This run uses the ASAP7 PDK with modified .lib files. The gates' delay, capacitance and power values were changed, so the results differ from those of the original ASAP7. The other PDK files (.lef, .gds, wire RC) are unchanged.

**config.mk**
```make
export PLATFORM = asap7
export DESIGN_NAME = dmem_arbiter
export DESIGN_NICKNAME = d
export VERILOG_FILES = /design/src/rtl/dmem_arb_pkg.sv /design/src/rtl/dmem_arbiter_burst_counter.sv /design/src/rtl/dmem_arbiter.sv
export SDC_FILE = /design/constraint.sdc
export NUM_CORES = 1
export LEC_CHECK = 0
export BC_NLDM_LIB_FILES = /design/modified/asap7sc7p5t_AO_RVT_FF_nldm_211120.lib /design/modified/asap7sc7p5t_INVBUF_RVT_FF_nldm_220122.lib /design/modified/asap7sc7p5t_OA_RVT_FF_nldm_211120.lib /design/modified/asap7sc7p5t_SIMPLE_RVT_FF_nldm_211120.lib /design/modified/asap7sc7p5t_SEQ_RVT_FF_nldm_220123.lib
export BUFFER_PORTS_ARGS = -buffer_cell BUFx4_ASAP7_75t_R
export CAP_MARGIN = 20
export CORE_MARGIN = 1
export CORE_UTILIZATION = 46
export CORNER = BC
export CTS_CLUSTER_DIAMETER = 40
export DETAILED_ROUTE_END_ITERATION = 7
export PLACE_DENSITY = 0.9
export SKIP_CTS_REPAIR_TIMING = 1
export SLEW_MARGIN = 20
export SYNTH_ARGS = -nofsm -noshare
export SYNTH_HDL_FRONTEND = slang
export SYNTH_SLANG_ARGS = --single-unit
```
**constraint.sdc**
```tcl
# times in ps, capacitances in fF
create_clock -name Clk -period 100 [get_ports Clk]
set_input_delay 5 -clock Clk [delete_from_list [all_inputs] [get_ports Clk]]
set_output_delay 5 -clock Clk [all_outputs]
set_load 0.5 [all_outputs]
```
**src/rtl/dmem_arb_pkg.sv**
```systemverilog
// Shared types for the data-memory arbiter.
// Address/data widths and the arbiter state encoding.
package dmem_arb_pkg;

  localparam int DMEM_AW = 8;
  localparam int DMEM_DW = 8;

  typedef enum logic [1:0] {
    IDLE       = 2'd0,
    HOST_BURST = 2'd1,
    HOST_DONE  = 2'd2,
    CORE_RUN   = 2'd3
  } arb_state_t;

endpackage

```
**src/rtl/dmem_arbiter_burst_counter.sv**
```systemverilog
// Host burst address generator.
// Wrapping address plus remaining-beat count; length 0 means 2^AW beats.
module burst_counter #(
  parameter int AW = 8
) (
  input  logic          Clk,
  input  logic          Reset,
  input  logic          Load,
  input  logic [AW-1:0] LoadAddr,
  input  logic [AW-1:0] LoadLen,
  input  logic          Step,
  output logic [AW-1:0] Addr,
  output logic          Last
);

  logic [AW:0] remaining;

  always_ff @(posedge Clk) begin
    if (Reset) begin
      Addr      <= '0;
      remaining <= '0;
    end else if (Load) begin
      Addr      <= LoadAddr;
      remaining <= (LoadLen == '0) ? {1'b1, {AW{1'b0}}}
                                   : {1'b0, LoadLen};
    end else if (Step) begin
      Addr      <= Addr + AW'(1);
      remaining <= remaining - (AW+1)'(1);
    end
  end

  assign Last = (remaining == (AW+1)'(1));

endmodule

```
**src/rtl/dmem_arbiter.sv**
```systemverilog
// Shares the data-memory port between the core and a host burst port.
// Host bursts run only while the core is idle; starts wait for bursts.
module dmem_arbiter
  import dmem_arb_pkg::*;
#(
  parameter int AW = DMEM_AW,
  parameter int DW = DMEM_DW
) (
  input  logic          Clk,
  input  logic          Reset,
  input  logic          StartIn,
  output logic          StartOut,
  input  logic          CoreAck,
  input  logic [AW-1:0] CoreAddr,
  input  logic          CoreWrEn,
  input  logic [DW-1:0] CoreWrData,
  input  logic          HostReq,
  input  logic          HostWr,
  input  logic [AW-1:0] HostAddr,
  input  logic [AW-1:0] HostLen,
  input  logic [DW-1:0] HostWrData,
  output logic          HostGnt,
  output logic          HostRdValid,
  output logic [DW-1:0] HostRdData,
  output logic          HostDone,
  output logic          Busy,
  output logic [AW-1:0] MemAddr,
  output logic          MemWrEn,
  output logic [DW-1:0] MemWrData,
  input  logic [DW-1:0] MemRdData
);

  arb_state_t    state;
  arb_state_t    nextState;
  logic          pending;
  logic          burstWr;
  logic          startReq;
  logic          loadBurst;
  logic          beat;
  logic          rdBeat;
  logic [AW-1:0] burstAddr;
  logic          burstLast;

  assign startReq  = StartIn | pending;
  assign loadBurst = (state == IDLE) && !startReq && HostReq;
  assign beat      = (state == HOST_BURST);
  assign rdBeat    = beat && !burstWr;

  burst_counter #(.AW(AW)) u_cnt (
    .Clk      (Clk),
    .Reset    (Reset),
    .Load     (loadBurst),
    .LoadAddr (HostAddr),
    .LoadLen  (HostLen),
    .Step     (beat),
    .Addr     (burstAddr),
    .Last     (burstLast)
  );

  always_comb begin
    nextState = state;
    unique case (state)
      IDLE: begin
        if (startReq)     nextState = CORE_RUN;
        else if (HostReq) nextState = HOST_BURST;
      end
      HOST_BURST: if (burstLast) nextState = HOST_DONE;
      HOST_DONE:  nextState = IDLE;
      CORE_RUN:   if (CoreAck) nextState = IDLE;
      default:    nextState = IDLE;
    endcase
  end

  always_ff @(posedge Clk) begin
    if (Reset) begin
      state       <= IDLE;
      pending     <= 1'b0;
      burstWr     <= 1'b0;
      HostRdValid <= 1'b0;
      HostRdData  <= '0;
    end else begin
      state       <= nextState;
      HostRdValid <= rdBeat;
      if (loadBurst) burstWr <= HostWr;
      if (rdBeat) HostRdData <= MemRdData;
      // A start arriving mid-burst waits; it launches from IDLE.
      if (state == IDLE)
        pending <= 1'b0;
      else if (StartIn && state != CORE_RUN)
        pending <= 1'b1;
    end
  end

  assign StartOut = !Reset && (state == IDLE) && startReq;
  assign HostGnt  = beat;
  assign HostDone = (state == HOST_DONE);
  assign Busy     = (state != IDLE);

  always_comb begin
    MemAddr   = CoreAddr;
    MemWrEn   = 1'b0;
    MemWrData = CoreWrData;
    unique case (state)
      HOST_BURST: begin
        MemAddr   = burstAddr;
        MemWrEn   = burstWr;
        MemWrData = HostWrData;
      end
      HOST_DONE: MemAddr = burstAddr;
      CORE_RUN:  MemWrEn = CoreWrEn;
      default:   MemWrEn = 1'b0;
    endcase
    if (Reset) MemWrEn = 1'b0;
  end

endmodule

```
**asap7_excerpts/config.mk**
```make
# From asap7/config.mk (excerpt)
# A value set with ?= is a default, which the design's own settings replace.
export DONT_USE_CELLS          = *x1p*_ASAP7* *xp*_ASAP7*
export DONT_USE_CELLS          += SDF* ICG*
export IO_PLACER_H             ?= M4
export IO_PLACER_V             ?= M5
export PLACE_DENSITY ?= 0.60
export MIN_ROUTING_LAYER       ?= M2
export MIN_CLK_ROUTING_LAYER   ?= M4
export MAX_ROUTING_LAYER       ?= M7
```
**asap7_excerpts/tech.lef**
```lef
# From asap7/lef/asap7_tech_1x_201209.lef (excerpt)
LAYER M1
  TYPE ROUTING ;
  DIRECTION VERTICAL ;
  PITCH 0.036 ;
  WIDTH 0.018 ;
END M1
LAYER M2
  TYPE ROUTING ;
  DIRECTION HORIZONTAL ;
  WIDTH 0.018 ;
  PITCH 0.045 0.036 ;
END M2
LAYER M3
  TYPE ROUTING ;
  DIRECTION VERTICAL ;
  PITCH 0.036 ;
  WIDTH 0.018 ;
END M3
LAYER M4
  TYPE ROUTING ;
  DIRECTION HORIZONTAL ;
  PITCH 0.048 ;
  WIDTH 0.024 ;
END M4
LAYER M5
  TYPE ROUTING ;
  DIRECTION VERTICAL ;
  PITCH 0.048 ;
  WIDTH 0.024 ;
END M5
LAYER M6
  TYPE ROUTING ;
  DIRECTION HORIZONTAL ;
  PITCH 0.064 ;
  WIDTH 0.032 ;
END M6
LAYER M7
  TYPE ROUTING ;
  DIRECTION VERTICAL ;
  PITCH 0.064 ;
  WIDTH 0.032 ;
  TYPE ROUTING ;
  DIRECTION VERTICAL ;
END M7
# From asap7/lef/asap7sc7p5t_28_R_1x_220121a.lef (excerpt)
SITE asap7sc7p5t
  CLASS CORE ;
  SIZE 0.054 BY 0.270 ;
END asap7sc7p5t
```
**asap7_excerpts/setRC.tcl**
```tcl
# From asap7/setRC.tcl (excerpt)
# Resistance in kohm and capacitance in fF, per um of wire. Final timing uses extracted values instead.
set_layer_rc -layer M2 -resistance 4.62311E-02 -capacitance 1.84542E-01
set_layer_rc -layer M3 -resistance 3.63251E-02 -capacitance 1.53955E-01
set_layer_rc -layer M4 -resistance 2.03083E-02 -capacitance 1.89434E-01
set_layer_rc -layer M5 -resistance 1.93005E-02 -capacitance 1.71593E-01
set_layer_rc -layer M6 -resistance 1.18619E-02 -capacitance 1.76146E-01
set_layer_rc -layer M7 -resistance 1.25311E-02 -capacitance 1.47030E-01
set_wire_rc -signal -resistance 3.23151E-02 -capacitance 1.73323E-01
set_wire_rc -clock -resistance 5.13971E-02 -capacitance 1.44549E-01
```
**asap7_excerpts/modified/cells.lib**
```liberty
/* Modified .lib (not the original ASAP7 values) */
/* An excerpt, not the whole library; the values are the modified ones that the flow read. Cells:
   for some kinds of gate, the type with the most total area after synthesis (run 1). It also covers
   part of the worst setup path after layout (run 1). Delay tables are given for some arcs of that
   path, cut to the rows and columns near its slews and loads. Of an arc's conditions, only those
   that set its delay on the path are kept. The other tables are samples, cut to their first index
   points. Units and nominal conditions, the same in each file, are given once. Everything else is
   left out. */
/* /design/modified/asap7sc7p5t_AO_RVT_FF_nldm_211120.lib (modified) */
library (asap7sc7p5t_AO_RVT_FF_nldm_211120) {
  delay_model : table_lookup;
  capacitive_load_unit (1,ff);
  leakage_power_unit : "1pW";
  time_unit : "1ps";
  voltage_unit : "1V";
  nom_voltage : 0.77;
  lu_table_template (delay_template_7x7_x1) {
    variable_1 : input_net_transition;
    variable_2 : total_output_net_capacitance;
  }
  cell (AO21x1_ASAP7_75t_R) {
    area : 0.08748;
    leakage_power () {
      value : 182.894;
    }
    pin (Y) {
      direction : output;
      function : "(A1 * A2) + (B)";
      timing () {
        related_pin : "A1";
        timing_sense : positive_unate;
        timing_type : combinational;
        cell_rise (delay_template_7x7_x1) {
          index_1 ("5, 10, 20");
          index_2 ("0.72, 1.44, 2.88");
          values ( \
            "10.9519, 12.9723, 16.5911", \
            "11.7317, 13.7554, 17.3694", \
            "13.0228, 15.0835, 18.736" \
          );
        }
      }
    }
    pin (A1) {
      direction : input;
      capacitance : 0.545607;
      rise_capacitance : 0.545607;
      fall_capacitance : 0.538205;
    }
    pin (A2) {
      direction : input;
      capacitance : 0.558072;
      rise_capacitance : 0.558072;
      fall_capacitance : 0.557921;
    }
    pin (B) {
      direction : input;
      capacitance : 0.558327;
      rise_capacitance : 0.5516;
      fall_capacitance : 0.558327;
    }
  }
}
/* /design/modified/asap7sc7p5t_INVBUF_RVT_FF_nldm_220122.lib (modified) */
library (asap7sc7p5t_INVBUF_RVT_FF_nldm_211120) {
  lu_table_template (delay_template_7x7_x1) {
    variable_1 : input_net_transition;
    variable_2 : total_output_net_capacitance;
  }
  cell (BUFx2_ASAP7_75t_R) {
    area : 0.0729;
    leakage_power () {
      value : 149.603;
    }
    pin (Y) {
      direction : output;
      function : "A";
    }
    pin (A) {
      direction : input;
      capacitance : 0.450093;
      rise_capacitance : 0.450093;
      fall_capacitance : 0.449831;
    }
  }
  cell (BUFx6f_ASAP7_75t_R) {
    area : 0.1458;
    pin (Y) {
      direction : output;
      function : "A";
      timing () {
        related_pin : "A";
        timing_sense : positive_unate;
        timing_type : combinational;
        cell_rise (delay_template_7x7_x1) {
          index_1 ("10, 20");
          index_2 ("5.76, 11.52");
          values ( \
            "9.5339, 11.4558", \
            "11.2201, 13.1503" \
          );
        }
        cell_fall (delay_template_7x7_x1) {
          index_1 ("5, 10, 20");
          index_2 ("2.88, 5.76");
          values ( \
            "7.69699, 8.77338", \
            "8.82097, 9.88951", \
            "10.8508, 11.9359" \
          );
        }
      }
    }
    pin (A) {
      direction : input;
      capacitance : 1.03986;
      rise_capacitance : 1.03986;
      fall_capacitance : 1.0371;
    }
  }
  cell (INVx1_ASAP7_75t_R) {
    area : 0.04374;
    leakage_power () {
      value : 45.9888;
    }
    pin (Y) {
      direction : output;
      function : "!A";
      timing () {
        related_pin : "A";
        timing_sense : negative_unate;
        timing_type : combinational;
        cell_rise (delay_template_7x7_x1) {
          index_1 ("5, 10, 20");
          index_2 ("0.72, 1.44");
          values ( \
            "4.22141, 5.82654", \
            "5.42272, 7.19338", \
            "7.1228, 9.47477" \
          );
        }
      }
    }
    pin (A) {
      direction : input;
      capacitance : 0.676879;
      rise_capacitance : 0.676841;
      fall_capacitance : 0.676879;
    }
  }
}
/* /design/modified/asap7sc7p5t_OA_RVT_FF_nldm_211120.lib (modified) */
library (asap7sc7p5t_OA_RVT_FF_nldm_211120) {
  lu_table_template (delay_template_7x7_x1) {
    variable_1 : input_net_transition;
    variable_2 : total_output_net_capacitance;
  }
  power_lut_template (power_template_7x7_x1) {
    variable_1 : input_transition_time;
    variable_2 : total_output_net_capacitance;
  }
  cell (OA21x2_ASAP7_75t_R) {
    area : 0.10206;
    leakage_power () {
      value : 176.406;
    }
    pin (Y) {
      direction : output;
      function : "(A1 * B) + (A2 * B)";
      timing () {
        related_pin : "B";
        timing_sense : positive_unate;
        timing_type : combinational;
        when : "(A1 * A2)";
        cell_fall (delay_template_7x7_x1) {
          index_1 ("5, 10");
          index_2 ("1.44, 2.88");
          values ( \
            "8.35336, 9.74957", \
            "9.47058, 10.8495" \
          );
        }
      }
      internal_power () {
        related_pin : "B";
        when : "(!A1 * A2)";
        rise_power (power_template_7x7_x1) {
          index_1 ("5, 10, 20");
          index_2 ("1.44, 2.88, 5.76");
          values ( \
            "0.172458, 0.180439, 0.189333", \
            "0.167772, 0.175223, 0.184589", \
            "0.163994, 0.169326, 0.172611" \
          );
        }
      }
    }
    pin (A1) {
      direction : input;
      capacitance : 0.51942;
      rise_capacitance : 0.512501;
      fall_capacitance : 0.51942;
    }
    pin (A2) {
      direction : input;
      capacitance : 0.544732;
      rise_capacitance : 0.544732;
      fall_capacitance : 0.544674;
    }
    pin (B) {
      direction : input;
      capacitance : 0.53451;
      rise_capacitance : 0.53451;
      fall_capacitance : 0.528572;
    }
  }
}
/* /design/modified/asap7sc7p5t_SIMPLE_RVT_FF_nldm_211120.lib (modified) */
library (asap7sc7p5t_SIMPLE_RVT_FF_nldm_250407) {
  lu_table_template (delay_template_7x7) {
    variable_1 : input_net_transition;
    variable_2 : total_output_net_capacitance;
  }
  power_lut_template (power_template_7x7) {
    variable_1 : input_transition_time;
    variable_2 : total_output_net_capacitance;
  }
  cell (AND3x1_ASAP7_75t_R) {
    area : 0.08748;
    cell_leakage_power : 152.178;
    leakage_power () {
      value : 152.178;
    }
    pin (Y) {
      direction : output;
      function : "(A * B * C)";
      timing () {
        related_pin : "A";
        timing_sense : positive_unate;
        timing_type : combinational;
        cell_rise (delay_template_7x7) {
          index_1 ("5, 10");
          index_2 ("0.72, 1.44");
          values ( \
            "11.7051, 13.6075", \
            "12.6383, 14.5301" \
          );
        }
      }
      internal_power () {
        related_pin : "C";
        rise_power (power_template_7x7) {
          index_1 ("5, 10");
          index_2 ("0.72, 1.44");
          values ( \
            "0.300564, 0.308726", \
            "0.291701, 0.299775" \
          );
        }
      }
    }
    pin (A) {
      direction : input;
      capacitance : 0.607589;
      rise_capacitance : 0.606752;
      fall_capacitance : 0.607589;
    }
    pin (B) {
      direction : input;
      capacitance : 0.569576;
      rise_capacitance : 0.569576;
      fall_capacitance : 0.559187;
    }
    pin (C) {
      direction : input;
      capacitance : 0.600238;
      rise_capacitance : 0.600238;
      fall_capacitance : 0.589135;
    }
  }
  cell (NAND2x1_ASAP7_75t_R) {
    area : 0.08748;
    cell_leakage_power : 91.2785;
    leakage_power () {
      value : 91.2785;
    }
    pin (Y) {
      direction : output;
      function : "(!A) + (!B)";
    }
    pin (A) {
      direction : input;
      capacitance : 0.776866;
      rise_capacitance : 0.776866;
      fall_capacitance : 0.752623;
    }
    pin (B) {
      direction : input;
      capacitance : 0.777996;
      rise_capacitance : 0.776837;
      fall_capacitance : 0.777996;
    }
  }
  cell (NAND2x2_ASAP7_75t_R) {
    area : 0.1458;
    pin (Y) {
      direction : output;
      function : "(!A) + (!B)";
      timing () {
        related_pin : "B";
        timing_sense : negative_unate;
        timing_type : combinational;
        cell_fall (delay_template_7x7) {
          index_1 ("5, 10, 20");
          index_2 ("1.44, 2.88, 5.76");
          values ( \
            "4.26061, 5.52743, 7.97073", \
            "5.19617, 6.71395, 9.20343", \
            "6.28437, 8.2884, 11.467" \
          );
        }
      }
    }
    pin (A) {
      direction : input;
      capacitance : 1.51134;
      rise_capacitance : 1.51134;
      fall_capacitance : 1.46606;
    }
    pin (B) {
      direction : input;
      capacitance : 1.59967;
      rise_capacitance : 1.59692;
      fall_capacitance : 1.59967;
    }
  }
  cell (NOR2x1_ASAP7_75t_R) {
    area : 0.08748;
    cell_leakage_power : 118.811;
    leakage_power () {
      value : 118.811;
    }
    pin (Y) {
      direction : output;
      function : "(!A * !B)";
      timing () {
        related_pin : "A";
        timing_sense : negative_unate;
        timing_type : combinational;
        cell_rise (delay_template_7x7) {
          index_1 ("5, 10");
          index_2 ("0.72, 1.44");
          values ( \
            "5.83477, 7.45926", \
            "6.88282, 8.55916" \
          );
        }
      }
    }
    pin (A) {
      direction : input;
      capacitance : 1.02407;
      rise_capacitance : 0.989585;
      fall_capacitance : 1.02407;
    }
    pin (B) {
      direction : input;
      capacitance : 1.03794;
      rise_capacitance : 1.03794;
      fall_capacitance : 1.0361;
    }
  }
  cell (OR3x1_ASAP7_75t_R) {
    area : 0.08748;
    cell_leakage_power : 179.833;
    leakage_power () {
      value : 179.833;
    }
    pin (Y) {
      direction : output;
      function : "(A) + (B) + (C)";
      timing () {
        related_pin : "A";
        timing_sense : positive_unate;
        timing_type : combinational;
        cell_rise (delay_template_7x7) {
          index_1 ("5, 10");
          index_2 ("0.72, 1.44, 2.88");
          values ( \
            "6.59045, 7.96363, 10.5374", \
            "7.51885, 8.89376, 11.4725" \
          );
        }
      }
    }
    pin (A) {
      direction : input;
      capacitance : 0.542567;
      rise_capacitance : 0.542567;
      fall_capacitance : 0.541548;
    }
    pin (B) {
      direction : input;
      capacitance : 0.508945;
      rise_capacitance : 0.499212;
      fall_capacitance : 0.508945;
    }
    pin (C) {
      direction : input;
      capacitance : 0.536402;
      rise_capacitance : 0.525525;
      fall_capacitance : 0.536402;
    }
  }
  cell (XOR2x2_ASAP7_75t_R) {
    area : 0.16038;
    cell_leakage_power : 315.44;
    leakage_power () {
      value : 315.44;
    }
    pin (Y) {
      direction : output;
      function : "(A * !B) + (!A * B)";
      timing () {
        related_pin : "B";
        timing_sense : non_unate;
        timing_type : combinational;
        cell_rise (delay_template_7x7) {
          index_1 ("5, 10");
          index_2 ("1.44, 2.88");
          values ( \
            "20.1929, 22.4183", \
            "21.5833, 23.8151" \
          );
        }
      }
    }
    pin (A) {
      direction : input;
      capacitance : 1.01574;
      rise_capacitance : 0.937093;
      fall_capacitance : 1.01574;
    }
    pin (B) {
      direction : input;
      capacitance : 1.10337;
      rise_capacitance : 1.10337;
      fall_capacitance : 1.0967;
    }
  }
}
/* /design/modified/asap7sc7p5t_SEQ_RVT_FF_nldm_220123.lib (modified) */
library (asap7sc7p5t_SEQ_RVT_FF_nldm_220123) {
  lu_table_template (delay_template_7x7) {
    variable_1 : input_net_transition;
    variable_2 : total_output_net_capacitance;
  }
  power_lut_template (passive_power_template_7x1) {
    variable_1 : input_transition_time;
  }
  cell (DFFHQNx1_ASAP7_75t_R) {
    area : 0.2916;
    leakage_power () {
      value : 271.256;
    }
    pin (QN) {
      direction : output;
      function : "IQN";
    }
    pin (CLK) {
      direction : input;
      capacitance : 0.391508;
      rise_capacitance : 0.388087;
      fall_capacitance : 0.391508;
      internal_power () {
        when : "(!D * !QN)";
        fall_power (passive_power_template_7x1) {
          index_1 ("5, 10, 20");
          values ( \
            "0.729938, 0.724046, 0.718802" \
          );
        }
      }
    }
    pin (D) {
      direction : input;
      capacitance : 0.466012;
      rise_capacitance : 0.466012;
      fall_capacitance : 0.464442;
    }
    ff (IQN,IQNN) {
      clocked_on : "CLK";
      next_state : "!D";
    }
  }
  cell (DFFHQNx2_ASAP7_75t_R) {
    area : 0.30618;
    pin (QN) {
      direction : output;
      function : "IQN";
      timing () {
        related_pin : "CLK";
        timing_sense : non_unate;
        timing_type : rising_edge;
        cell_fall (delay_template_7x7) {
          index_1 ("5, 10, 20");
          index_2 ("2.88, 5.76, 11.52");
          values ( \
            "27.7165, 31.8253, 37.9934", \
            "28.6885, 32.7986, 38.9666", \
            "30.4106, 34.5202, 40.6886" \
          );
        }
      }
    }
    pin (CLK) {
      direction : input;
      capacitance : 0.391469;
      rise_capacitance : 0.388061;
      fall_capacitance : 0.391469;
    }
    pin (D) {
      direction : input;
      capacitance : 0.466165;
      rise_capacitance : 0.466165;
      fall_capacitance : 0.464574;
    }
    ff (IQN,IQNN) {
      clocked_on : "CLK";
      next_state : "!D";
    }
  }
}
```
Results with the modified .lib:
# Word-level counts from Yosys, hierarchy flattened
# Index checks and enable logic that the tools add are counted.
[op_classes] add_sub_neg=2 n_eq_ne=8 muxes=14 n_bitwise=1 reduce_logical=16
[ops] op="$mux W8" n=4
[ops] op="$mux W9" n=3
[ops] op="$eq A9 B1 Y1 const B" n=1
[ops] op="$sub A9 B1 Y9 const B" n=1
[ops] op="$add A8 B1 Y8 const B" n=1
[ops] op="$logic_not A8 Y1" n=1
[ops] op="$mux W2" n=4
[ops] op="$pmux W2 S4" n=1
[ops] op="$logic_and A1 B1 Y1" n=6
[ops] op="$eq A2 B2 Y1 const B" n=2
[ops] op="$ne A2 B2 Y1 const B" n=2
[ops] op="$reduce_bool A2 Y1" n=2
[ops] op="$reduce_or A2 Y1" n=2
[ops] op="$logic_not A1 Y1" n=3
[ops] op="$ne A3 B3 Y1 const B" n=1
[ops] op="$reduce_and A3 Y1" n=1
[ops] op="$eq A2 B1 Y1 const B" n=1
[ops] op="$logic_not A2 Y1" n=1
[ops] op="$ne A2 B1 Y1 const B" n=1
[ops] op="$pmux W1 S2" n=1
[ops] op="$mux W1" n=1
[ops] op="$or A1 B1 Y1" n=1
[totals] reg_bits=30 in_bits=55 out_inout_bits=30 word_cells=48

# Longest topological paths before layout
# Gate-level depths: netlist (run 1).
[logic_depth] depth_word=5 ltp_mapped=8 ltp_nobuf=5

# Hierarchy
# From an unflattened synthesis (run 1), not the netlist that was laid out.
[unflattened] hier_cells=250 area_unflattened_um2=29.233
[by_module_without_submodules] module="burst_counter" n_inst=1 cells_each=128 area_per_inst_um2=15.688 seq_area_each_um2=4.957
[by_module_without_submodules] module="dmem_arbiter" n_inst=1 cells_each=122 area_per_inst_um2=13.545 seq_area_each_um2=3.791

# Worst setup path before layout (run 1)
# OpenSTA, ideal clock, no wires.
[synth_timing] kind="reg2reg" start="register u_cnt.remaining[2]" end="register u_cnt.remaining[7]" setup_time_ps=9.4 arrival_time_ps=98.8 required_time_ps=90.6 setup_slack_ps=-8.2 stages_incl_launch_ff=5 n_path_buf=0 synth_period_minus_slack_ps=108.2 cell_sequence="DFFHQNx1 > AND4x1 > AND5x1 > AO21x1 > AO22x2"
[synth_via] elab_chain_cells=3
[synth_lines] item="start, declared" line_no="dmem_arbiter_burst_counter.sv:16" source="logic [AW:0] remaining;"
[synth_lines] item="start signal, assigned" line_no="dmem_arbiter_burst_counter.sv:24" source="remaining <= (LoadLen == '0) ? {1'b1, {AW{1'b0}}}"
[synth_lines] item="start signal, assigned" line_no="dmem_arbiter_burst_counter.sv:28" source="remaining <= remaining - (AW+1)'(1);"
[synth_lines] item="$sub A9 B1 Y9" line_no="dmem_arbiter_burst_counter.sv:28"
[synth_lines] item="$mux W9" line_no="dmem_arbiter_burst_counter.sv:26" source="end else if (Step) begin"
[synth_lines] item="$mux W9" line_no="dmem_arbiter_burst_counter.sv:22" source="end else if (Load) begin"
# No other way between the ends. The select of a mux whose other input is x is not followed.
# A chain may end at the register's enable or synchronous reset.

# Worst setup path after layout (run 1)
[layout_timing] start="register state[0]" end="output MemAddr[5]"
[layout_via] elab_chain_cells=3 elab_cells_between_ends=4 classes_between="2 x eq/ne; 1 x mux; 1 x reduce/logical"
[layout_lines] item="start, declared" line_no="dmem_arbiter.sv:33" source="arb_state_t state;"
[layout_lines] item="start signal, assigned" line_no="dmem_arbiter.sv:82" source="state <= nextState;"
[layout_lines] item="$eq A2 B2 Y1 / $eq A2 B1 Y1 (equally long branches)" line_no="dmem_arbiter.sv:103" source="unique case (state)"
[layout_lines] item="$reduce_or A2 Y1 (no source line) (*)"
[layout_lines] item="$mux W8 (*)" line_no="dmem_arbiter.sv:103"
[layout_lines] item="end, declared" line_no="dmem_arbiter.sv:27" source="output logic [AW-1:0] MemAddr,"
# Mark *: on every way between the ends. The rest lies on a longest branch, timed or not.

# Use of the excerpt's cells after synthesis (run 1)
[synth_cells_by_type] cell_type="DFFHQNx1" n=30 total_area_um2=8.748
[synth_cells_by_type] cell_type="OA21x2" n=22 total_area_um2=2.245
[synth_cells_by_type] cell_type="AND3x1" n=18 total_area_um2=1.575
[synth_cells_by_type] cell_type="NAND2x1" n=18 total_area_um2=1.575
[synth_cells_by_type] cell_type="BUFx2" n=21 total_area_um2=1.531
[synth_cells_by_type] cell_type="AO21x1" n=13 total_area_um2=1.137
[synth_cells_by_type] cell_type="INVx1" n=26 total_area_um2=1.137
[synth_cells_by_type] cell_type="OR3x1" n=9 total_area_um2=0.787
[synth_cells_by_type] cell_type="NOR2x1" n=5 total_area_um2=0.437
[synth_cells_by_type] cell_type="BUFx6f" n=2 total_area_um2=0.292
[synth_cells_by_type] cell_type="XOR2x2" n=1 total_area_um2=0.160
[synth_cells_by_type] cell_type="NAND2x2" n=1 total_area_um2=0.146
[synth_cells_by_type] cell_type="other types (22)" n=70 total_area_um2=8.442
[synth_cells_by_type] cell_type="total" n=236 total_area_um2=28.212

# Cell delays on the worst setup path of the routed design (run 1)
# Extracted parasitics: loads include the wires, and delays are computed at the effective capacitance, not at the whole load.
[layout_launch] kind="reg2out" launch_clk_at_ps=22.5
[layout_path_arcs] cell_type="DFFHQNx2" pins="CLK -> QN" edge_in_out="rise -> fall" wire_delay_in_ps=0.0 in_slew_ps=13.4 output_load_fF=4.11 arc_delay_ps=30.8 out_arrival_ps=53.2
[layout_path_arcs] cell_type="BUFx6f" pins="A -> Y" edge_in_out="fall -> fall" wire_delay_in_ps=0.6 in_slew_ps=16.3 output_load_fF=2.41 arc_delay_ps=9.8 out_arrival_ps=63.7
[layout_path_arcs] cell_type="XOR2x2" pins="B -> Y" edge_in_out="fall -> rise" wire_delay_in_ps=0.3 in_slew_ps=3.9 output_load_fF=2.86 arc_delay_ps=22.0 out_arrival_ps=86.0
[layout_path_arcs] cell_type="BUFx6f" pins="A -> Y" edge_in_out="rise -> rise" wire_delay_in_ps=0.1 in_slew_ps=11.2 output_load_fF=9.44 arc_delay_ps=10.7 out_arrival_ps=96.8
[layout_path_arcs] cell_type="NAND2x2" pins="B -> Y" edge_in_out="rise -> fall" wire_delay_in_ps=0.6 in_slew_ps=9.2 output_load_fF=1.28 arc_delay_ps=4.8 out_arrival_ps=102.3
[layout_path_arcs] cell_type="OA21x2" pins="B -> Y" edge_in_out="fall -> fall" wire_delay_in_ps=0.2 in_slew_ps=6.9 output_load_fF=1.16 arc_delay_ps=8.5 out_arrival_ps=111.0
[layout_path_arcs] cell_type="BUFx6f" pins="A -> Y" edge_in_out="fall -> fall" wire_delay_in_ps=0.1 in_slew_ps=4.9 output_load_fF=0.73 arc_delay_ps=6.9 out_arrival_ps=117.9
[layout_path_end] arrival_time_ps=118.0 required_time_ps=95.0 setup_slack_ps=-23.0

Results with the modified .lib:
==> key figures, run 1 <==
Status
  – Run status: finished, violations left
  – Failing checks: hold timing, setup timing

Routing
  – WL final: 977 µm
  – DR vias/cell: roughly 6.9
  – DRT Pass-1 Iters: 4
  – Routed len/inst: 2.21 µm
  – DR iter-0 viols: 53
  – DRT antenna net count: 0
  – DRC Markers: 0
  – Via count: 3073

Final layout
  – Final Util: 81.3%
  – Share of layout cells above drive strength 1: 62.5%
  – Post-Layout Cell Count: roughly 440
  – Area grow syn2layout: 69.4%
  – NumNets Final: 441
  – Diode count: 0

STA
  – Final worst-path cycle share: 123%
  – Max-slew headroom: 89.3%
  – Max Fclk: 8.13 GHz
  – RSZ-0062 raised after global routing: yes
  – Tmin final: between 100 and 150 ps
  – # setup viols final: 46
  – Final WS setup: -23.0 ps
  – Min Hold Slack: -0.214 ps
  – Post-Route Setup TNS: -521 ps
  – Tightest Pin Transition: ~34 ps
  – Clock skew: 2.14 ps
  – Max-slew violations: 0
  – Final hold vios: 2

Worst setup path
  – Crit-path most repeated cell: BUFx6f
  – Critical setup path kind: flip-flop to output port
  – Critical Path Sink Type: output port
  – Crit path to: MemAddr[5]
  – R2R depth: 7
  – Critical Path Source Type: flip-flop
  – WP data required: 95 ps
  – Slowest CP cell: DFFHQNx2
  – Critical path launch point: state[0]$_SDFFE_PP0P_
  – R2R Path Start: state[0]$_SDFFE_PP0P_
  – CP Cell Sequence: BUFx6f, XOR2x2, BUFx6f, NAND2x2, OA21x2, BUFx6f
  – CP max stage delay: 31 ps
  – Worst path arrival time: 118 ps
  – R2R Path End: u_cnt.remaining[6]$_SDFFE_PP0P_
  – Worst-path fanout max: 5
  – Worst R2R Setup Slack: -11 ps

Die
  – FP Rows: 28
  – Initial Utilization: 48.0%
  – Die ar.: between 90 and 100 µm²
  – Die height: 9.83 µm
  – I/O pin total: 85
  – Core Footprint: 58.8 µm²
  – Die width: 9.83 µm

Pwr
  – P per Cell Area: 51900 nW/µm²
  – Peak supply drop: 12.9 mV
  – LEAKAGE: 60.7 nW

Yosys
  – Synth Register Bits: 30
  – Count of different cell masters after synthesis: 34
  – Syn. warnings: 1
  – Seq/Total Area, Yosys: 31.0%
  – Mapped Avg Cell Area: approximately 0.12 µm²
  – Mapped Area: 28.2 µm²
  – Synthesized instance count: ~240
  – Mapped Nets: about 290

Placement
  – Post-DP HPWL: 562 µm
  – Placed Instances: 388
  – Port bufs: 84
  – GP Congestion: 0.564

Global routing
  – Largest net degree at the start of global routing: 18
  – First-pass GRT wire length: 1110 µm
  – Number of global-route vias before repair: 2570
  – Overall Global Routing Usage: 8.82%
  – Total gr overflow: 0

Clocking
  – Clock Path Buffers: 2
  – Htree depth: 2
  – Clk Latency, worst-skew pair: 23 ps
  – TritonCTS clock tree: built
  – Clock transition at the registers of the reported paths: 13 ps
  – CTS Sinks: 30
  – Root buffer cell: BUFx2
  – CTS Buf Count: 5

Job
  – Max-Cap Viols: 0

Hold path
  – Hold Crit Class: input port to flip-flop
## synth_stat cells
cell      number  area share (%)
AOI211x1       4             2.5
DFFHQNx1      30              31
INVx3          1            0.26
BUFx2         21             5.4
INVx1         26             4.0
AOI22x1        1            0.52
OR3x1          9             2.8
OA211x2       11             4.5
NAND2x2        1            0.52
NOR3x1         2             1.1
OR5x1          1            0.41
AND3x1        18             5.6
AND2x2         4             1.2
AND5x1         1            0.41
AO32x1         7             2.9
XOR2x2         1            0.57
NOR2x1         5             1.6
OAI21x1        2            0.83
BUFx4f         1            0.41
BUFx3          4             1.2
OAI22x1        6             3.1
BUFx6f         2             1.0
OR2x2          2            0.62
OA21x2        22             8.0
NAND2x1       18             5.6
AND4x1         5             1.8
AO21x1        13             4.0
AOI21x1        6             2.5
AND5x2         1             1.0
INVx2          2            0.41
AO221x1        3             1.6
OR4x1          4             1.4
AO22x2         1            0.52
NAND3x1        1            0.57
## critical path: cells and delay by family (launching register included)
kind | cells | cell delay, ps
AOI/OAI and AO/OA | 1 | 8
xor gates and xnor gates | 1 | 22
buffers and inverters | 3 | 27
DFF | 1 | 31
and+or+nand+nor | 1 | 5
## layer usage
layer / up-vias / global-route usage, % / wire [µm]
M1: 1134 / - / -
M2: 1566 / 17.5 / 305
M3: 311 / 17.3 / 481
M4: 62 / 3.33 / 126
M5: 0 / 5.12 / 63
M6: 0 / 0 / 0
M7: - / 0 / 0
## stage by stage
stage	power, mW	worst slack [ps]	instance area (µm²)
after floorplan	1.42	-7.06	28.7
after global placement	1.84	-2.98	40.2
after detailed placement	1.86	-4.04	40.2
after CTS	2.05	-26.6	40.8
after global routing	2.54	-26.0	47.8
final	2.48	-23.0	47.8
## worst min path at each step
stage                     depth (start not counted)  slack (ps)                         endpoint          from
after floorplan                                   2           9            state[1]$_SDFFE_PP0P_       CoreAck
after global placement                            2          18  u_cnt.remaining[2]$_SDFFE_PP0P_         Reset
after detailed placement                          2          18  u_cnt.remaining[2]$_SDFFE_PP0P_         Reset
after CTS                                         2          -6  u_cnt.remaining[2]$_SDFFE_PP0P_         Reset
after global routing                              2          -1       HostRdData[1]$_SDFFE_PP0P_  MemRdData[1]
final                                             2        -0.2       HostRdData[1]$_SDFFE_PP0P_  MemRdData[1]
## report_power, final
group / switching, mW / internal (mW)
Clock: 0.133 / 0.0816
Sequential: 0.0741 / 0.612
Combinational: 0.647 / 0.934
Total: 0.854 / 1.63
## final cells by class
type / count / area, µm²
Sequential cell: 30 / 8.76
Tap cell: 56 / 1.63
Fill cell: 215 / 11.0
Clock buffer: 8 / 0.583
Inverter: 29 / 1.47
Timing Repair Buffer: 169 / 17.9
Multi-Input combinational cell: 151 / 17.5
## registers in the layout, summed over array words and instances (netlist names)
| register | count |
|---|---|
| state | 2 |
| HostRdData | 8 |
| pending | 1 |
| burstWr | 1 |
| u_cnt.remaining | 9 |
| u_cnt.Addr | 8 |
| HostRdValid | 1 |
## cell families after synthesis
logic type	Yosys count	synth area share (%)
XOR/XNOR	1	0.568
AND/OR/NAND/NOR	72	24.7
buffers and inverters	57	12.8
flip-flops	30	31.0
AO/OA/AOI/OAI	76	30.9
## placed cells by master (no fill, tap or decap), types with 7 or more instances in the layout
cell	netlist	routed
AO21x1	13	13
BUFx3	4	51
OR3x1	9	9
INVx1	26	26
OA211x2	11	11
AND3x1	18	18
BUFx4f	1	11
BUFx2	21	19
BUFx4	0	64
DFFHQNx1	30	29
OA21x2	22	22
NAND2x2	1	13
AO32x1	7	7
BUFx6f	2	31
(Power assumes the default switching activity.)
==> run 2: changes to the inputs <==
- SETUP_SLACK_MARGIN: default -> 15.0
Results with the modified .lib:
==> run 2 against run 1 <==
Effect of this change:
- the run ends with setup timing unresolved
- wire length shrank 10%
- first-iteration DRC count grew 23%
- cell count shrank 0.45%
- via count shrank 3.8%
- non-clock buffer count is the same
- total power grew 0.64%
- worst hold slack gained 2.6 ps
- utilization shrank 0.69 points
- sequential share of layout area grew 0.16 points
- global-route usage grew 0.055 points
- clock skew grew 0.12 ps
- critical path type unchanged
- highest routed layer unchanged
==> key figures, run 2 (synthesis gave the netlist of run 1 again) <==
Routing
  – DRT Pass-1 Iters: 4 (unchanged)
  – Routed len/inst: 1.99 µm (-9.7%)
  – WL final: 878 µm (-10%)
  – DR vias/cell: 6.70 (-3.4%)
  – DRC Markers: 0 (unchanged)
  – DRT antenna net count: 0 (unchanged)
  – DR iter-0 viols: 65 (+23%)
  – Via count: 2956 (-3.8%)

Worst setup path
  – Worst-path fanout max: 8 (+3)
  – Worst path arrival time: 118 ps (about the same)
  – Critical Path Sink Type: output port
  – Critical path launch point: state[0]$_SDFFE_PP0P_
  – WP data required: 95 ps (about the same)
  – Critical Path Source Type: flip-flop
  – R2R Path Start: state[1]$_SDFFE_PP0P_
  – Critical setup path kind: flip-flop to output port

Status
  – Run status: finished, violations left
  – Failing checks: setup timing

Clocking
  – TritonCTS clock tree: built
  – Clock Path Buffers: 2 (unchanged)
  – Clock transition at the registers of the reported paths: 12 ps (about the same)
  – Clk Latency, worst-skew pair: 22 ps (about the same)
  – CTS Buf Count: 5 (unchanged)
  – Htree depth: 2 (unchanged)
  – CTS Sinks: 30 (unchanged)
  – Root buffer cell: BUFx2

Die
  – Core Footprint: 58.8 µm² (unchanged)
  – Die ar.: 96.6 µm² (unchanged)
  – Die height: 9.83 µm (unchanged)
  – FP Rows: 28 (unchanged)
  – Die width: 9.83 µm (unchanged)
  – Initial Utilization: 48.0% (unchanged)
  – I/O pin total: 85 (unchanged)

Global routing
  – M2 Use GR: 17.3% (-0.18 points)
  – First-pass GRT wire length: 1120 µm (+0.36%)
  – GR peak layer: M3
  – Overall Global Routing Usage: 8.87% (+0.055 points)
  – Number of global-route vias before repair: 2615 (+1.8%)
  – Routing usage on M4: 2.46% (-0.87 points)
  – Total gr overflow: 0 (unchanged)
  – Grt M3 use: 18.0% (+0.67 points)
  – Largest net degree at the start of global routing: 18 (unchanged)

Final layout
  – Share of layout cells above drive strength 1: 62.3% (-0.19 points)
  – Max reg flops: 9 (unchanged)
  – NumNets Final: 439 (-0.45%)
  – Area grow syn2layout: 67.9%
  – Diode count: 0 (unchanged)
  – Most common cell after layout, fill and taps aside: BUFx4
  – Top flop regs: u_cnt.remaining (9), HostRdData (8), u_cnt.Addr (8)
  – Reg with most FFs: u_cnt.remaining
  – Most frequent cells in the layout: 73 x BUFx4, 44 x BUFx3, 37 x BUFx6f

Job
  – Max-Cap Viols: 0 (unchanged)

STA
  – Max-slew headroom: 90.3% (+1.0 points)
  – Tightest Pin Transition: 31.0 ps (-3.20 ps)
  – Min Hold Slack: 2.42 ps (+2.63 ps)
  – Max-slew violations: 0 (unchanged)
  – Max Fclk: 8.11 GHz (-0.30%)
  – Tmin final: 123 ps (+0.365 ps)
  – Final worst-path cycle share: 123% (+0.37 points)
  – Final WS setup: -23.3 ps (-0.365 ps)
  – RSZ-0062 raised after global routing: yes
  – Clock skew: 2.26 ps (+0.122 ps)
  – # setup viols final: 49 (+6.5%)
  – Final hold vios: 0 (-2)

Hold path
  – Hold Crit Start: Reset
  – Hold Crit Class: input port to flip-flop

Placement
  – Port bufs: 84 (unchanged)
  – GP Congestion: 0.551 (-2.4%)
  – Post-DP HPWL: 559 µm (-0.46%)
  – Post-Place Worst Slack: -7.36 ps (-3.32 ps)

Pwr
  – LEAKAGE: 60.4 nW (-0.56%)
  – Peak supply drop: 12.5 mV (-3.1%)
  – P per Cell Area: 52700 nW/µm² (+1.5%)
## run 2: changes by cell type in the layout (fill, tap and decap cells not counted), sizes merged
cell | previous run | this run
AND5 | 4 | 2
## run 2: layout make-up
class / instances / area, µm²
inverter: 29 / 1.43
sequential: 30 / 8.76
clock buffer: 8 / 0.846
tap: 56 / 1.63
multi-input combinational: 149 / 16.9
timing repair buffer: 169 / 17.8
fill: 210 / 11.4
## run 2: metrics by stage
stage	total power [mW]	instance area [µm²]	util, %	TNS [ps]	instances
floorplan	1.46	29.2	-	-20.4	236
global placement	1.85	40.6	69.1	-63.9	390
detailed placement	1.87	40.6	69.1	-96.2	390
CTS	2.14	41.5	70.6	-449	398
global route	2.57	47.4	80.6	-744	441
finish	2.50	47.4	80.6	-625	441
## run 2: where the power goes
part / internal, mW / switching [mW] / total, mW
clock network: 0.148 / 0.133 / 0.281
logic: 0.926 / 0.611 / 1.54
registers: 0.612 / 0.0674 / 0.679
total: 1.69 / 0.812 / 2.50
## run 2: worst paths after layout
path	slack [ps]	endpoint	depth (start not counted)
max	-23	MemAddr[5]	6
min	2	u_cnt.remaining[2]$_SDFFE_PP0P_	3
max reg2reg	-17	u_cnt.remaining[6]$_SDFFE_PP0P_	8
min reg2reg	25	u_cnt.remaining[8]$_SDFFE_PP0P_	1
## run 2: worst max-delay path: stages, from the launching register on
cell and delay (ps):
DFFHQNx2 29, BUFx6f 11, XOR2x2 23, BUFx6f 11
NAND2x2 5, OA21x2 8, BUFx6f 7
## run 2: routing by layer
metal  routed length, µm  part of all wire, %
M2                   267                   30
M7                     0                    0
M3                   443                   50
M4                    89                   10
M5                    78                  8.9
M6                     0                    0
==> run 3: changes to the inputs <==
- CORE_UTILIZATION: 46 -> 50
- PLACE_DENSITY: 0.9 -> 0.92
- clock period: 100 -> 123 ps (I/O delays scaled with it)
Results with the modified .lib:
==> run 3 against run 2 <==
Effect of this change:
- the run now ends clean
- cell area shrank 5.1%
- total power shrank 22%
- wire length grew 8.5%
- non-clock buffer count shrank 25
- clock power shrank 16%
- sequential share of layout area grew 0.96 points
- worst hold slack gained 0.55 ps
- sequential power shrank 18%
- combinational power shrank 26%
- global-route usage grew 0.087 points
- die area shrank 6.4%
- first-iteration DRC count grew 26%
- critical path type unchanged
==> key figures, run 3 (synthesis gave the netlist of run 1 again) <==
Die
  – Die height: 9.51 µm (-3.3%)
  – FP Rows: 27 (-3.6%)
  – Die ar.: 90.5 µm² (-6.4%)
  – Die width: 9.51 µm (-3.3%)
  – I/O pin total: 85 (unchanged)
  – Core Footprint: 54.3 µm² (-7.6%)
  – Initial Utilization: 51.9% (+3.9 points)

Placement
  – Placed Instances: 362 (-7.2%)
  – Post-DP HPWL: 512 µm (-8.4%)
  – GP Congestion: 0.508 (-7.7%)
  – Port bufs: 84 (unchanged)

Worst setup path
  – WP data required: 117 ps (+22 ps)
  – Worst R2R Setup Slack: 10 ps (+26 ps)
  – CP top delay family: buffers and inverters
  – CP Cell Sequence: BUFx6f, XOR2x2, BUFx6f, NAND2x2, OA21x2, BUFx6f
  – Critical Path Source Type: flip-flop
  – Crit path to: MemAddr[4]
  – R2R Path Start: state[0]$_SDFFE_PP0P_
  – Worst path arrival time: 113 ps (-5 ps)
  – WP buf/inv: 3 (unchanged)
  – Critical path launch point: state[0]$_SDFFE_PP0P_
  – Critical Path Sink Type: output port
  – Worst-path fanout max: 8 (unchanged)
  – Slowest CP cell: DFFHQNx1
  – CP Depth: 6 (unchanged)
  – Critical setup path kind: flip-flop to output port
  – R2R Path End: u_cnt.remaining[6]$_SDFFE_PP0P_
  – R2R depth: 7 (-1)
  – Crit-path most repeated cell: BUFx6f
  – CP max stage delay: 26 ps (-3 ps)

Final layout
  – Top flop regs: u_cnt.remaining (9), HostRdData (8), u_cnt.Addr (8)
  – Area of the multi-input gates: 17.1 µm² (+1.6%)
  – Share of layout cells above drive strength 1: 59.1% (-3.2 points)
  – Max reg flops: 9 (unchanged)
  – Post-Layout Cell Count: 416 (-5.7%)
  – # fillers: 194 (-7.6%)
  – Reg with most FFs: u_cnt.remaining
  – Area grow syn2layout: 59.4%
  – Diode count: 0 (unchanged)
  – Storage element area: 8.75 µm² (-0.17%)
  – NumNets Final: 416 (-5.2%)
  – Most common cell after layout, fill and taps aside: BUFx4
  – Final Util: 82.8% (+2.2 points)
  – Most frequent cells in the layout: 72 x BUFx4, 31 x BUFx3, 30 x DFFHQNx1

Clocking
  – TritonCTS clock tree: built
  – CTS Buf Count: 5 (unchanged)
  – Root buffer cell: BUFx2
  – Clk Latency, worst-skew pair: 23 ps (about the same)
  – Clock Path Buffers: 2 (unchanged)
  – CTS Sinks: 30 (unchanged)
  – Htree depth: 2 (unchanged)
  – Clock transition at the registers of the reported paths: 14 ps (about the same)

Global routing
  – M2 Use GR: 18.4% (+1.1 points)
  – Routing usage on M4: 2.99% (+0.53 points)
  – Total gr overflow: 0 (unchanged)
  – GR peak layer: M2
  – Overall Global Routing Usage: 8.96% (+0.087 points)
  – Largest net degree at the start of global routing: 20 (+2)
  – Grt M3 use: 17.5% (-0.48 points)
  – First-pass GRT wire length: 1030 µm (-8.0%)
  – Number of global-route vias before repair: 2358 (-9.8%)

STA
  – # setup viols final: 0 (-100%)
  – Max-slew headroom: 82.8% (-7.5 points)
  – Post-Route Setup TNS: 0 ps (+625 ps)
  – Max Fclk: 8.38 GHz
  – Final hold vios: 0 (unchanged)
  – Tmin final: 119 ps
  – Clock skew: 2.52 ps (+0.252 ps)
  – Max-slew violations: 0 (unchanged)
  – Tightest Pin Transition: 55.0 ps (+23.9 ps)
  – Final worst-path cycle share: 97.1%
  – RSZ-0062 raised after global routing: yes
  – Min Hold Slack: 2.97 ps (+0.553 ps)

Routing
  – M3 wire length: 480 µm (+8.4%)
  – WL M2: 290 µm (+8.6%)
  – DRT Pass-1 Iters: 4 (unchanged)
  – Via count: 3039 (+2.8%)
  – DRC Markers: 0 (unchanged)
  – Routed len/inst: 2.29 µm (+15%)
  – DR iter-0 viols: 82 (+26%)
  – WL final: 953 µm (+8.5%)
  – DR vias/cell: 7.31 (+9.0%)
  – WL M4: 123 µm (+38%)
  – DRT antenna net count: 0 (unchanged)

Hold path
  – Hold Crit Class: input port to flip-flop

Job
  – Max-Cap Viols: 0 (unchanged)

Pwr
  – Total power: 1.94 mW (-22%)
  – Peak supply drop: 9.81 mV (-22%)
  – LEAKAGE: 55.9 nW (-7.5%)
  – P per Cell Area: 43100 nW/µm² (-18%)

Status
  – Run status: completed
run 3: area by class of cell:
| type | count | area share, % |
|---|---|---|
| Multi-Input combinational cell | 151 | 38.1 |
| Clock buffer | 7 | 1.72 |
| Tap cell | 54 | 3.50 |
| Inverter | 29 | 3.18 |
| Sequential cell | 30 | 19.5 |
| Clock inverter | 1 | 0.162 |
| Timing Repair Buffer | 144 | 33.9 |
run 3: report_power, final:
group / switching, mW / total, mW / internal, mW
clock network: 0.120 / 0.236 / 0.116
registers: 0.0644 / 0.560 / 0.496
logic: 0.480 / 1.14 / 0.661
run 3: how the worst min path moves through the flow:
| stage | from | endpoint | slack [ps] | depth (start not counted) |
|---|---|---|---|---|
| after floorplan | CoreAck | state[1]$_SDFFE_PP0P_ | 10 | 2 |
| after global placement | Reset | u_cnt.remaining[2]$_SDFFE_PP0P_ | 19 | 2 |
| after detailed placement | Reset | state[0]$_SDFFE_PP0P_ | 19 | 2 |
| after CTS | Reset | state[0]$_SDFFE_PP0P_ | -4 | 2 |
| after global routing | Reset | state[0]$_SDFFE_PP0P_ | 2 | 3 |
| final | Reset | state[0]$_SDFFE_PP0P_ | 3 | 3 |
run 3: layer usage:
metal / vias up / part of all wire, %
M5: 0 / 6.1
M4: 68 / 13
M6: 0 / 0
M7: - / 0
M1: 1084 / -
M3: 333 / 50
M2: 1554 / 30
run 3: through the flow:
step           setup slack [ps]  area, µm²
2_1_floorplan              15.0       28.2
3_3_place_gp               13.2       37.5
3_5_place_dp               12.1       37.5
4_1_cts                   -10.5       38.3
5_1_grt                   0.237       45.0
6_report                   3.62       45.0
run 3: worst min-delay path: cells and delay by family:
family                 cells  cell delay (ps)
buffers and inverters      2               20
AO/OA/AOI/OAI              1                6
